### config.mk
export PLATFORM = asap7
export DESIGN_NAME = maxnet_driver
export DESIGN_NICKNAME = d
export VERILOG_FILES = /design/src/rtl/maxnet_pkg.sv /design/src/rtl/maxnet_set_fifo.sv /design/src/rtl/maxnet_driver.sv
export SDC_FILE = /design/constraint.sdc
export NUM_CORES = 1
export LEC_CHECK = 0
export BUFFER_PORTS_ARGS = -buffer_cell BUFx4_ASAP7_75t_R
export CAP_MARGIN = 10
export CELL_PAD_IN_SITES_DETAIL_PLACEMENT = 1
export CELL_PAD_IN_SITES_GLOBAL_PLACEMENT = 1
export CORE_ASPECT_RATIO = 0.7
export CORE_MARGIN = 1.5
export CORE_UTILIZATION = 43
export CORNER = TC
export CTS_CLUSTER_DIAMETER = 8
export DETAILED_ROUTE_END_ITERATION = 8
export PLACE_DENSITY_LB_ADDON = 0.1
export RECOVER_POWER = 25
export SYNTH_ARGS = -nofsm -noshare
export SYNTH_HDL_FRONTEND = slang
export SYNTH_SLANG_ARGS = --single-unit
### constraint.sdc
# times in ps, capacitances in fF
create_clock -name clk -period 220 [get_ports clk]
set_input_delay 22 -clock clk [delete_from_list [all_inputs] [get_ports clk]]
set_output_delay 22 -clock clk [all_outputs]
set_load 2 [all_outputs]
### src/rtl/maxnet_pkg.sv
// Shared types for the maxnet operand driver: FSM states, default operand width,
// operand-set payload and the timeout-counter width helper.
package maxnet_pkg;

  localparam int unsigned DW_DEF = 5;

  typedef enum logic [1:0] {
    S_IDLE = 2'd0,
    S_LOAD = 2'd1,
    S_WAIT = 2'd2,
    S_HOLD = 2'd3
  } state_e;

  typedef struct packed {
    logic [DW_DEF-1:0] b3;
    logic [DW_DEF-1:0] b2;
    logic [DW_DEF-1:0] b1;
    logic [DW_DEF-1:0] b0;
  } opset_t;

  // Timeout counter is never narrower than 8 bits, wider when TMO needs it.
  function automatic int unsigned tmo_cw(input int unsigned tmo);
    int unsigned w;
    w = $clog2(tmo + 32'd1);
    return (w > 32'd8) ? w : 32'd8;
  endfunction

endpackage

### src/rtl/maxnet_set_fifo.sv
// Operand-set FIFO: DEPTH entries of payload_t, extra-MSB pointers so full and
// empty come from a single compare.
module maxnet_set_fifo
  import maxnet_pkg::*;
#(
  parameter int unsigned DEPTH = 4,
  parameter type payload_t = opset_t
) (
  input  logic     clk,
  input  logic     rst,
  input  logic     push,
  input  logic     pop,
  input  payload_t din,
  output payload_t dout,
  output logic     full,
  output logic     empty
);

  localparam int unsigned AW = $clog2(DEPTH);
  localparam int unsigned PW = AW + 1;

  logic [PW-1:0] wr_q, wr_d, rd_q, rd_d;
  logic          push_s, pop_s;
  payload_t      mem_q [DEPTH];

  assign full   = (wr_q[AW] != rd_q[AW]) && (wr_q[AW-1:0] == rd_q[AW-1:0]);
  assign empty  = (wr_q == rd_q);
  assign push_s = push && !full;
  assign pop_s  = pop && !empty;
  assign dout   = mem_q[rd_q[AW-1:0]];

  always_comb begin
    wr_d = push_s ? (wr_q + PW'(1)) : wr_q;
    rd_d = pop_s  ? (rd_q + PW'(1)) : rd_q;
  end

  always_ff @(posedge clk or negedge rst) begin
    if (!rst) begin
      wr_q <= '0;
      rd_q <= '0;
    end else begin
      wr_q <= wr_d;
      rd_q <= rd_d;
    end
  end

  // Storage carries no reset; the pointers alone define what is valid.
  always_ff @(posedge clk) begin
    if (push_s) begin
      mem_q[wr_q[AW-1:0]] <= din;
    end
  end

endmodule

### src/rtl/maxnet_driver.sv
// Buffers operand sets, drives them to a compute core one at a time and holds each
// result for the consumer. MAXNET_DRIVER_TIMEOUT_EN adds a WAIT-state timeout.
module maxnet_driver
  import maxnet_pkg::*;
#(
  parameter int unsigned DW    = DW_DEF,
  parameter int unsigned DEPTH = 4,
  parameter int unsigned TMO   = 255
) (
  input  logic          clk,
  input  logic          rst,
  input  logic          in_valid,
  output logic          in_ready,
  input  logic [DW-1:0] in_b0,
  input  logic [DW-1:0] in_b1,
  input  logic [DW-1:0] in_b2,
  input  logic [DW-1:0] in_b3,
  output logic          core_start,
  output logic [DW-1:0] core_b0,
  output logic [DW-1:0] core_b1,
  output logic [DW-1:0] core_b2,
  output logic [DW-1:0] core_b3,
  input  logic          core_done,
  input  logic [DW-1:0] core_result,
  output logic          out_valid,
  input  logic          out_ready,
  output logic [DW-1:0] out_result,
  output logic          out_err
);

  typedef struct packed {
    logic [DW-1:0] b3;
    logic [DW-1:0] b2;
    logic [DW-1:0] b1;
    logic [DW-1:0] b0;
  } set_t;

  state_e        state_q, state_d;
  set_t          in_set_s, head_s, ops_q, ops_d;
  logic          full_s, empty_s, pop_s;
  logic          first_q, first_d;
  logic          start_q, valid_q;
  logic [DW-1:0] res_q, res_d;
`ifdef MAXNET_DRIVER_TIMEOUT_EN
  localparam int unsigned CW = tmo_cw(TMO);
  logic [CW-1:0] cnt_q, cnt_d;
  logic          err_q, err_d;
`endif

  assign in_set_s = '{b3: in_b3, b2: in_b2, b1: in_b1, b0: in_b0};

  maxnet_set_fifo #(.DEPTH(DEPTH), .payload_t(set_t)) u_fifo (
    .clk   (clk),
    .rst   (rst),
    .push  (in_valid),
    .pop   (pop_s),
    .din   (in_set_s),
    .dout  (head_s),
    .full  (full_s),
    .empty (empty_s)
  );

  // Next-state and datapath for the load/wait/hold sequence.
  always_comb begin
    state_d = state_q;
    ops_d   = ops_q;
    first_d = first_q;
    res_d   = res_q;
    pop_s   = 1'b0;
`ifdef MAXNET_DRIVER_TIMEOUT_EN
    cnt_d   = cnt_q;
    err_d   = err_q;
`endif
    case (state_q)
      S_IDLE: begin
        if (!empty_s) begin
          pop_s   = 1'b1;
          ops_d   = head_s;
          state_d = S_LOAD;
        end else begin
          state_d = S_IDLE;
        end
      end
      S_LOAD: begin
        first_d = 1'b1;
        state_d = S_WAIT;
`ifdef MAXNET_DRIVER_TIMEOUT_EN
        cnt_d   = '0;
`endif
      end
      S_WAIT: begin
        // core_done may still be high from the previous run on the first WAIT cycle
        first_d = 1'b0;
`ifdef MAXNET_DRIVER_TIMEOUT_EN
        cnt_d   = cnt_q + CW'(1);
`endif
        if (!first_q && core_done) begin
          res_d   = core_result;
          state_d = S_HOLD;
`ifdef MAXNET_DRIVER_TIMEOUT_EN
          err_d   = 1'b0;
`endif
        end
`ifdef MAXNET_DRIVER_TIMEOUT_EN
        else if (cnt_q == CW'(TMO - 32'd1)) begin
          res_d   = '0;
          err_d   = 1'b1;
          state_d = S_HOLD;
        end
`endif
        else begin
          state_d = S_WAIT;
        end
      end
      S_HOLD: begin
        if (out_ready) begin
          state_d = S_IDLE;
        end else begin
          state_d = S_HOLD;
        end
      end
      default: begin
        state_d = S_IDLE;
      end
    endcase
  end

  // State and output registers; start/valid are registered from the next state.
  always_ff @(posedge clk or negedge rst) begin
    if (!rst) begin
      state_q <= S_IDLE;
      ops_q   <= '0;
      first_q <= 1'b0;
      res_q   <= '0;
      start_q <= 1'b0;
      valid_q <= 1'b0;
`ifdef MAXNET_DRIVER_TIMEOUT_EN
      cnt_q   <= '0;
      err_q   <= 1'b0;
`endif
    end else begin
      state_q <= state_d;
      ops_q   <= ops_d;
      first_q <= first_d;
      res_q   <= res_d;
      start_q <= (state_d == S_LOAD);
      valid_q <= (state_d == S_HOLD);
`ifdef MAXNET_DRIVER_TIMEOUT_EN
      cnt_q   <= cnt_d;
      err_q   <= err_d;
`endif
    end
  end

  assign in_ready   = !full_s;
  assign core_start = start_q;
  assign core_b0    = ops_q.b0;
  assign core_b1    = ops_q.b1;
  assign core_b2    = ops_q.b2;
  assign core_b3    = ops_q.b3;
  assign out_valid  = valid_q;
  assign out_result = res_q;
`ifdef MAXNET_DRIVER_TIMEOUT_EN
  assign out_err    = err_q;
`else
  assign out_err    = 1'b0;
`endif

endmodule

After elaboration in Yosys (flattened, before gate mapping)
Memory sizes are Yosys's and may differ from the RTL's. A register that Yosys moved wholly into a read port is not among the register bits. Index checks and enable logic that the tools add are counted.

Register bits: 16. Memory bits (writable): 80. Output and inout port bits: 29. Memories: 1.

Memories: u_fifo.mem_q (words 4, width 20, read ports 1, clocked after Yosys merged registers in 1, write ports 1, RTL line maxnet_set_fifo.sv:24) `payload_t mem_q [DEPTH];`.

Add/sub/neg operators: 2. Equal/unequal tests: 8. Muxes and demuxes: 9. Bitwise gates (word level): 1. Reduce and logical (&&, ||, !) cells: 12.

Operator list (count): $pmux W2 S4 (1); $add A3 B1 Y3 const B (2); $eq A2 B2 Y1 const B (3); $mux W1 (6); $eq A2 B1 Y1 const B (2); $logic_and A1 B1 Y1 (4); $logic_not A1 Y1 (4); $reduce_and A2 Y1 (2); $eq A3 B3 Y1 (1); $eq A2 B2 Y1 (1); $logic_not A2 Y1 (1); $mux W2 (1); $pmux W1 S2 (1); $reduce_bool A2 Y1 (1); $ne A1 B1 Y1 (1); $not A1 Y1 (1).

Depth between registers and ports, before layout
Gate-level depths: netlist of the first run.

Depth in word-level cells: 6. Mapped depth: 7.

Hierarchy
A second synthesis of the first run with hierarchy kept.

Cell total of the unflattened synthesis: 614. Area total of the unflattened synthesis: 80.715 um^2.

By module, submodules not included: maxnet_set_fifo (instances 1, cells an instance 482, area an instance 61.017 um^2); maxnet_driver (instances 1, cells an instance 132, area an instance 19.698 um^2).

Least setup slack after synthesis of the first run
Ideal clock, no wire load.

Kind: register -> register. Start point: register u_fifo.wr_q[1]. End point: memory u_fifo.mem_q[3][10] in the netlist's numbering. Library setup time: 17.5 ps. Data arrival time: 233.6 ps. Slack: -31.1 ps. Stages on the path, launching flop included: 8. Period minus slack after synthesis: 251.1 ps. Cells stage by stage: DFFASRHQNx1 -> BUFx6f -> XNOR2x1 -> AO31x2 -> BUFx12f -> NOR3x2 -> BUFx3 -> OA21x2.

Cells in the longest elaborated chain, start to end: 6.

RTL lines: from (decl) (RTL line maxnet_set_fifo.sv:22) `logic [PW-1:0] wr_q, wr_d, rd_q, rd_d;`; from (signal assigned) (RTL line maxnet_set_fifo.sv:42) `wr_q <= wr_d;`; $eq A2 B2 Y1 (RTL line maxnet_set_fifo.sv:26) `assign full = (wr_q[AW] != rd_q[AW]) && (wr_q[AW-1:0] == rd_q[AW-1:0]);`; $logic_and A1 B1 Y1 (RTL line maxnet_set_fifo.sv:26); $logic_not A1 Y1 (RTL line maxnet_set_fifo.sv:28) `assign push_s = push && !full;`; $logic_and A1 B1 Y1 (RTL line maxnet_set_fifo.sv:28); $mux W1 (RTL line maxnet_set_fifo.sv:49) `if (push_s) begin`; $mux W1 (implied by the code) (RTL line maxnet_set_fifo.sv:50) `mem_q[wr_q[AW-1:0]] <= din;`; to (decl) (RTL line maxnet_set_fifo.sv:24).

Several ways; a longest one is shown, not always the timed one.

Worst setup path in the final report of the first run
Start point: register u_fifo.rd_q[2]. End point: output in_ready.

Cells in the longest elaborated chain, start to end: 3.

RTL lines: from (decl) (RTL line maxnet_set_fifo.sv:22); from (signal assigned) (RTL line maxnet_set_fifo.sv:43) `rd_q <= rd_d;`; $ne A1 B1 Y1 (RTL line maxnet_set_fifo.sv:26); $logic_and A1 B1 Y1 (RTL line maxnet_set_fifo.sv:26); $logic_not A1 Y1 (RTL line maxnet_driver.sv:155) `assign in_ready = !full_s;`; to (decl) (RTL line maxnet_driver.sv:13) `output logic in_ready,`.

No other way between the ends.

==> impl_metrics.toml, run 1 <==
[sta]
slew_headroom_pct = 47.0
clock_skew_ps = 5.52
fin_crit_sh_pct = 131
tightest_slew_ps = 170
holdWs_ps = 2.58
tns_ps = -4953
hold_violations = 0
drv_slew = 0
fmax_mhz = 3480
finalSetupViolCount = 109
rsz0062_at_grt = "true"
final.min_clock_period_ps = 287
fin_ws_ps = -67.4

[logic_synthesis]
synthCells = 583
yosys_warnings = 1
avgSynthCellArea_um2 = 0.135
ys_ff_latch = 116
synth_comb_area_leader = "compound AO/OA/AOI/OAI gates"
synth-simple-area-share_pct = 19.2
yosysSeqAreaShare_pct = 46.8
ys_types = 30
synth_compound_area_share_pct = 20.8
synth_fa_ha_area_share_pct = 0.166
ys.flop_type = "DFFHQNx1"
synth-xor-area-share_pct = 1.66
synth.cell_area_um2 = 78.9
async_flop_share_pct = 31.0

[setup_path]
crit_path_end_kind = "output pin"
worstReg2RegEnd = "u_fifo.mem_q[2][13]"
critPathRequiredTime_ps = 198
reg2reg_depth = 8
max_stage_delay_ps = 66
crit_fanout = 2
reg2reg_from = "u_fifo.rd_q[2]"
startpoint_type = "flip-flop"
r2r_slack_ps = -58
cp_slowest_cell = "DFFASRHQNx1"
cp.arrival_ps = 265
path_cells = "XOR2x2 -> BUFx3 -> AND3x1 -> INVx1 -> BUFx4f"
crit_type = "reg2out"

[clock_network]
root_buffer = "BUFx4"
cts_made_buffers = 17
cts_tree = "done"
cts.clk_slew.worst_paths_ps = 14
clock-sinks = 116
clk_path_buf_depth = 2
clkLatencyLatePin_ps = 84
htree_levels = 4

[pwr]
peakVddDrop_mv = 16.2
p_leak_nw = 93.8
power_density_nw_per_um2 = 41600

[outcome]
status = "finished, violations left"
violations = "negative setup slack"

[routing]
wl_mm = 2.18
routed_via_density = 7.08
drc_errors = 0
dr.pass1.iters = 4
ant_nets = 0
detail_route.wl_per_cell_um = 2.47
routed-via-count = 6227
drt_iter0_drc = 125

[global_route]
grt_pass1_wl_mm = 3.23
grt_usage_pct = 9.38
grt_max_degree = 37
grt_pass1_vias = 5748
overflow = 0

[floorplan]
placeableCoreArea_um2 = 179
start_util_pct = 44.2
dieWidth_um = 19.2
die_height_um = 14.3
fp.dieArea_um2 = 275
num_rows = 41
io_pins = 59

[cells_and_area]
diodes = 0
nets = 815
syn2layout_area_growth_pct = 34.8
layout_common_cells = "OA21x2, INVx1, DFFHQNx1"
layout_commonest_cell = "OA21x2"
final_cells = 880
final.fill_count = 1251
drive_above_1_share_pct = 51.5

[place]
dp_cells = 758
gp_congestion = 0.573
port_buffers = 57
place.detailed.hpwl_mm = 1.31

[worst_hold_path]
hold_class = "in2async"

[job]
maxCapViolations = 0
## power by group
group,switching [mW],internal (mW)
Clock,0.262,0.474
Sequential,0.176,1.19
Combinational,1.05,1.28
Total,1.49,2.94
## metrics by stage
step / worst slack [ps] / power, mW / area [um^2] / util [%]
after floorplan: -27.3 / 2.89 / 80.9 / -
after global placement: -22.9 / 3.31 / 89.6 / 50.1
after detailed placement: -25.4 / 3.33 / 89.6 / 50.1
after CTS: -67.9 / 4.31 / 104 / 58.0
after global routing: -77.5 / 4.56 / 106 / 59.5
final: -67.4 / 4.43 / 106 / 59.5
## worst max-delay path by stage
stage                                to  cells after the start            from
floorplan           u_fifo.mem_q[2][19]                      7  u_fifo.wr_q[0]
global placement             core_b2[0]                      6  u_fifo.rd_q[0]
detailed placement           core_b2[0]                      6  u_fifo.rd_q[0]
CTS                            in_ready                      5  u_fifo.rd_q[2]
global route                   in_ready                      5  u_fifo.rd_q[2]
finish                         in_ready                      5  u_fifo.rd_q[2]
## logic make-up after synthesis
logic type,Yosys count
AND/OR/NAND/NOR,158
AO/OA/AOI/OAI,152
buffers and inverters,146
other,2
adder cells (fa/ha/maj),1
flip-flops,116
XOR/XNOR,8
## cells in the mapped netlist, types with 2 or more instances
library cell	number	area, um^2
NAND2x1	61	5.34
INVx1	96	4.20
OR4x1	60	6.12
AND3x1	2	0.175
AO31x2	3	0.700
NOR3x1	2	0.321
XNOR2x2	3	0.481
DFFHQNx1	80	23.3
BUFx6f	11	1.60
XNOR2x1	2	0.350
BUFx2	36	2.62
NOR2x1	7	0.612
BUFx3	2	0.175
OA211x2	40	4.67
XOR2x2	3	0.481
AO21x1	6	0.525
DFFASRHQNx1	36	13.6
OR3x1	21	1.84
OA21x2	101	10.3
## per-layer routing
layer	share of wire [%]	track usage [%]	vias up	wire length [um]
M1	-	-	2318	-
M2	43	24.4	3477	938
M3	44	16.8	382	964
M4	10	2.72	50	226
M5	2.2	2.27	0	48
M6	0	0	0	0
M7	0	0	-	0
## final cells by class
| cell class | count | area (um^2) | share of cell area [%] |
|---|---|---|---|
| clock buffer | 27 | 5.06 | 4.75 |
| sequential | 116 | 37.0 | 34.7 |
| tie | 37 | 1.62 | 1.52 |
| timing repair buffer | 198 | 21.3 | 20.0 |
| multi-input combinational | 319 | 34.4 | 32.4 |
| inverter | 96 | 4.29 | 4.03 |
| tap | 82 | 2.39 | 2.25 |
| clock inverter | 5 | 0.379 | 0.356 |
## worst max-delay path, delay by kind of cell (launching register included)
kind / cells / cell delay [ps]
xor+xnor: 1 / 41
simple gates: 1 / 26
buf+inv: 3 / 49
flops: 1 / 66
## sequential cells by signal, summed over array words and instances, names as in the netlist, 2 cells and up
name and cells:
state_q 2, u_fifo.mem_q 80, core_b3 5, core_b0 5, u_fifo.wr_q 3, core_b1 5, core_b2 5, u_fifo.rd_q 3
out_result 5
## timing repair
action                                 4_1_cts  5_1_grt
setup buffers                                9        9
endpoints found under the hold margin      124        3
pin swaps                                   86       14
setup endpoints to repair                  108      119
gates cloned                                13        2
hold buffers                                57        3
resized for setup                           67       34
(Power assumes the default switching activity.)
==> run 2: changes to the inputs <==
--- a/config.mk
+++ b/config.mk
@@ -7,11 +7,11 @@
 export LEC_CHECK = 0
 export BUFFER_PORTS_ARGS = -buffer_cell BUFx4_ASAP7_75t_R
 export CAP_MARGIN = 10
-export CELL_PAD_IN_SITES_DETAIL_PLACEMENT = 1
-export CELL_PAD_IN_SITES_GLOBAL_PLACEMENT = 1
+export CELL_PAD_IN_SITES_DETAIL_PLACEMENT = 0
+export CELL_PAD_IN_SITES_GLOBAL_PLACEMENT = 2
 export CORE_ASPECT_RATIO = 0.7
 export CORE_MARGIN = 1.5
-export CORE_UTILIZATION = 43
+export CORE_UTILIZATION = 36
 export CORNER = TC
 export CTS_CLUSTER_DIAMETER = 8
 export DETAILED_ROUTE_END_ITERATION = 8
==> impl_metrics.toml, run 2 (same netlist as run 1, synthesis figures left out) <==
[routing]
dr.pass1.iters = 4
wl_mm = 1.95
drt_iter0_drc = 142
routed_via_density = 6.89
drc_errors = 0
detail_route.wl_per_cell_um = 2.26
routed-via-count = 5962
ant_nets = 0

[pwr]
p_leak_nw = 85.3
comb_power_share_pct = 50.5
power_mw = 4.12
power_density_nw_per_um2 = 40800
p_sw_share_pct = 33.9
p_clk_share_pct = 17.0
intPower_mw = 2.73
seq_power_share_pct = 32.5
peakVddDrop_mv = 8.50
p_switching_mw = 1.40

[cells_and_area]
nets = 792
diodes = 0
largest_register_ffs = 80
drive_above_1_share_pct = 47.5
multiInputGateArea_um2 = 33.1
syn2layout_area_growth_pct = 28.0
final.fill_count = 1088
final_cells = 865
layout_common_cells = "OA21x2, INVx1, DFFHQNx1"
register_area_um2 = 37.0
post-route-util_pct = 47.1
layout_commonest_cell = "OA21x2"

[clock_network]
cts_tree = "done"
clock-sinks = 116
clk_path_buf_depth = 2
root_buffer = "BUFx4"
cts.clk_slew.worst_paths_ps = 16
cts_made_buffers = 17
htree_levels = 4
clkLatencyLatePin_ps = 83

[outcome]
status = "finished, violations left"
violations = "negative setup slack"

[sta]
fin_ws_ps = -63.0
slew_headroom_pct = 46.5
drv_slew = 0
tightest_slew_ps = 171
rsz0062_at_grt = "true"
fmax_mhz = 3530
clock_skew_ps = 4.86
final.min_clock_period_ps = 283
holdWs_ps = 1.65
finalSetupViolCount = 109
hold_violations = 0
fin_crit_sh_pct = 129

[place]
gp_congestion = 0.563
dp_cells = 760
port_buffers = 57
place.detailed.hpwl_mm = 1.22
pre_cts_slack_ps = -31.4

[setup_path]
crit_fanout = 45
cp_slowest_cell = "DFFASRHQNx1"
crit_family = "buffers and inverters"
reg2reg_from = "u_fifo.rd_q[0]"
critPathBufInv = 3
max_stage_delay_ps = 67
reg2reg_depth = 7
startpoint = "u_fifo.rd_q[0]"
cp.arrival_ps = 346
startpoint_type = "flip-flop"
path_cells = "BUFx3 -> BUFx16f -> BUFx4f -> NAND2x1 -> OA211x2 -> OR3x1 -> OA21x2"
crit_type = "reg2reg"
crit_path_end_kind = "flip-flop"
cp.depth = 7
critPathRequiredTime_ps = 283

[global_route]
grt_pass1_wl_mm = 2.94
overflow = 0
grt_usage_pct = 7.54
grt_max_degree = 46
grt_pass1_vias = 5280

[floorplan]
fp.dieArea_um2 = 319
dieWidth_um = 20.7
num_rows = 45
start_util_pct = 36.8
placeableCoreArea_um2 = 215
die_height_um = 15.4
io_pins = 59

[job]
maxCapViolations = 0

[worst_hold_path]
hold_class = "in2async"
==> run 2: cell types whose count changed in the layout (fill, tap and decap cells not counted), sizes merged <==
cell | previous run | this run
BUF | 225 | 197
INV | 101 | 106
==> run 2: worst reg2reg max path, stage by stage, from the launching register on <==
cell and delay [ps]:
DFFASRHQNx1 67, BUFx3 29, BUFx16f 24, BUFx4f 66
NAND2x1 10, OA211x2 28, OR3x1 19, OA21x2 22
==> run 2: final timing paths <==
| path | end | slack [ps] |
|---|---|---|
| max in group asynchronous | core_b1[4] | 171 |
| setup / recovery | core_b2[2] | -63 |
| hold reg to reg | u_fifo.mem_q[1][10] | 67 |
| hold / removal | out_result[3] | 2 |
| min in group clk | out_result[2] | 4 |
| setup reg to reg | core_b2[2] | -63 |
==> run 2: metal layers <==
layer  vias up  GRT usage [%]  routed length, um
M6           0              0                  0
M1        2273              -                  -
M2        3366           19.7                940
M3         284           13.3                830
M5           0           1.56                 34
M7           -              0                  0
M4          39           2.29                146
==> run 2: power by group through the flow <==
stage          registers [mW]  logic [mW]  clock network (mW)
2_1_floorplan            1.35        1.54                   0
3_3_place_gp             1.36        1.93                   0
3_5_place_dp             1.36        1.94                   0
4_1_cts                  1.34        2.05               0.707
5_1_grt                  1.36        2.18               0.726
6_report                 1.34        2.08               0.700
==> run 2: cell type report <==
type | instances | share of cell area [%]
Sequential cell | 116 | 36.6
Tie cell | 37 | 1.60
Timing Repair Buffer | 175 | 17.1
Multi-Input combinational cell | 319 | 32.8
Tap cell | 90 | 2.60
Clock buffer | 22 | 4.21
Inverter | 96 | 4.23
Clock inverter | 10 | 0.823
==> run 2: timing repair <==
action	CTS	global route
gates resized for setup	21	13
hold buffers	58	1
gates cloned	3	2
pin swaps	8	18
endpoints found under the hold margin	123	1
setup endpoints to repair	109	118
setup buffers	6	3
==> run 2: metrics by stage <==
stage | TNS (ps) | instance area (um^2)
final | -4740 | 101
after global routing | -5489 | 101
after CTS | -4405 | 100
after detailed placement | -2624 | 89.3
after global placement | -2530 | 89.3
after floorplan | -1994 | 80.9
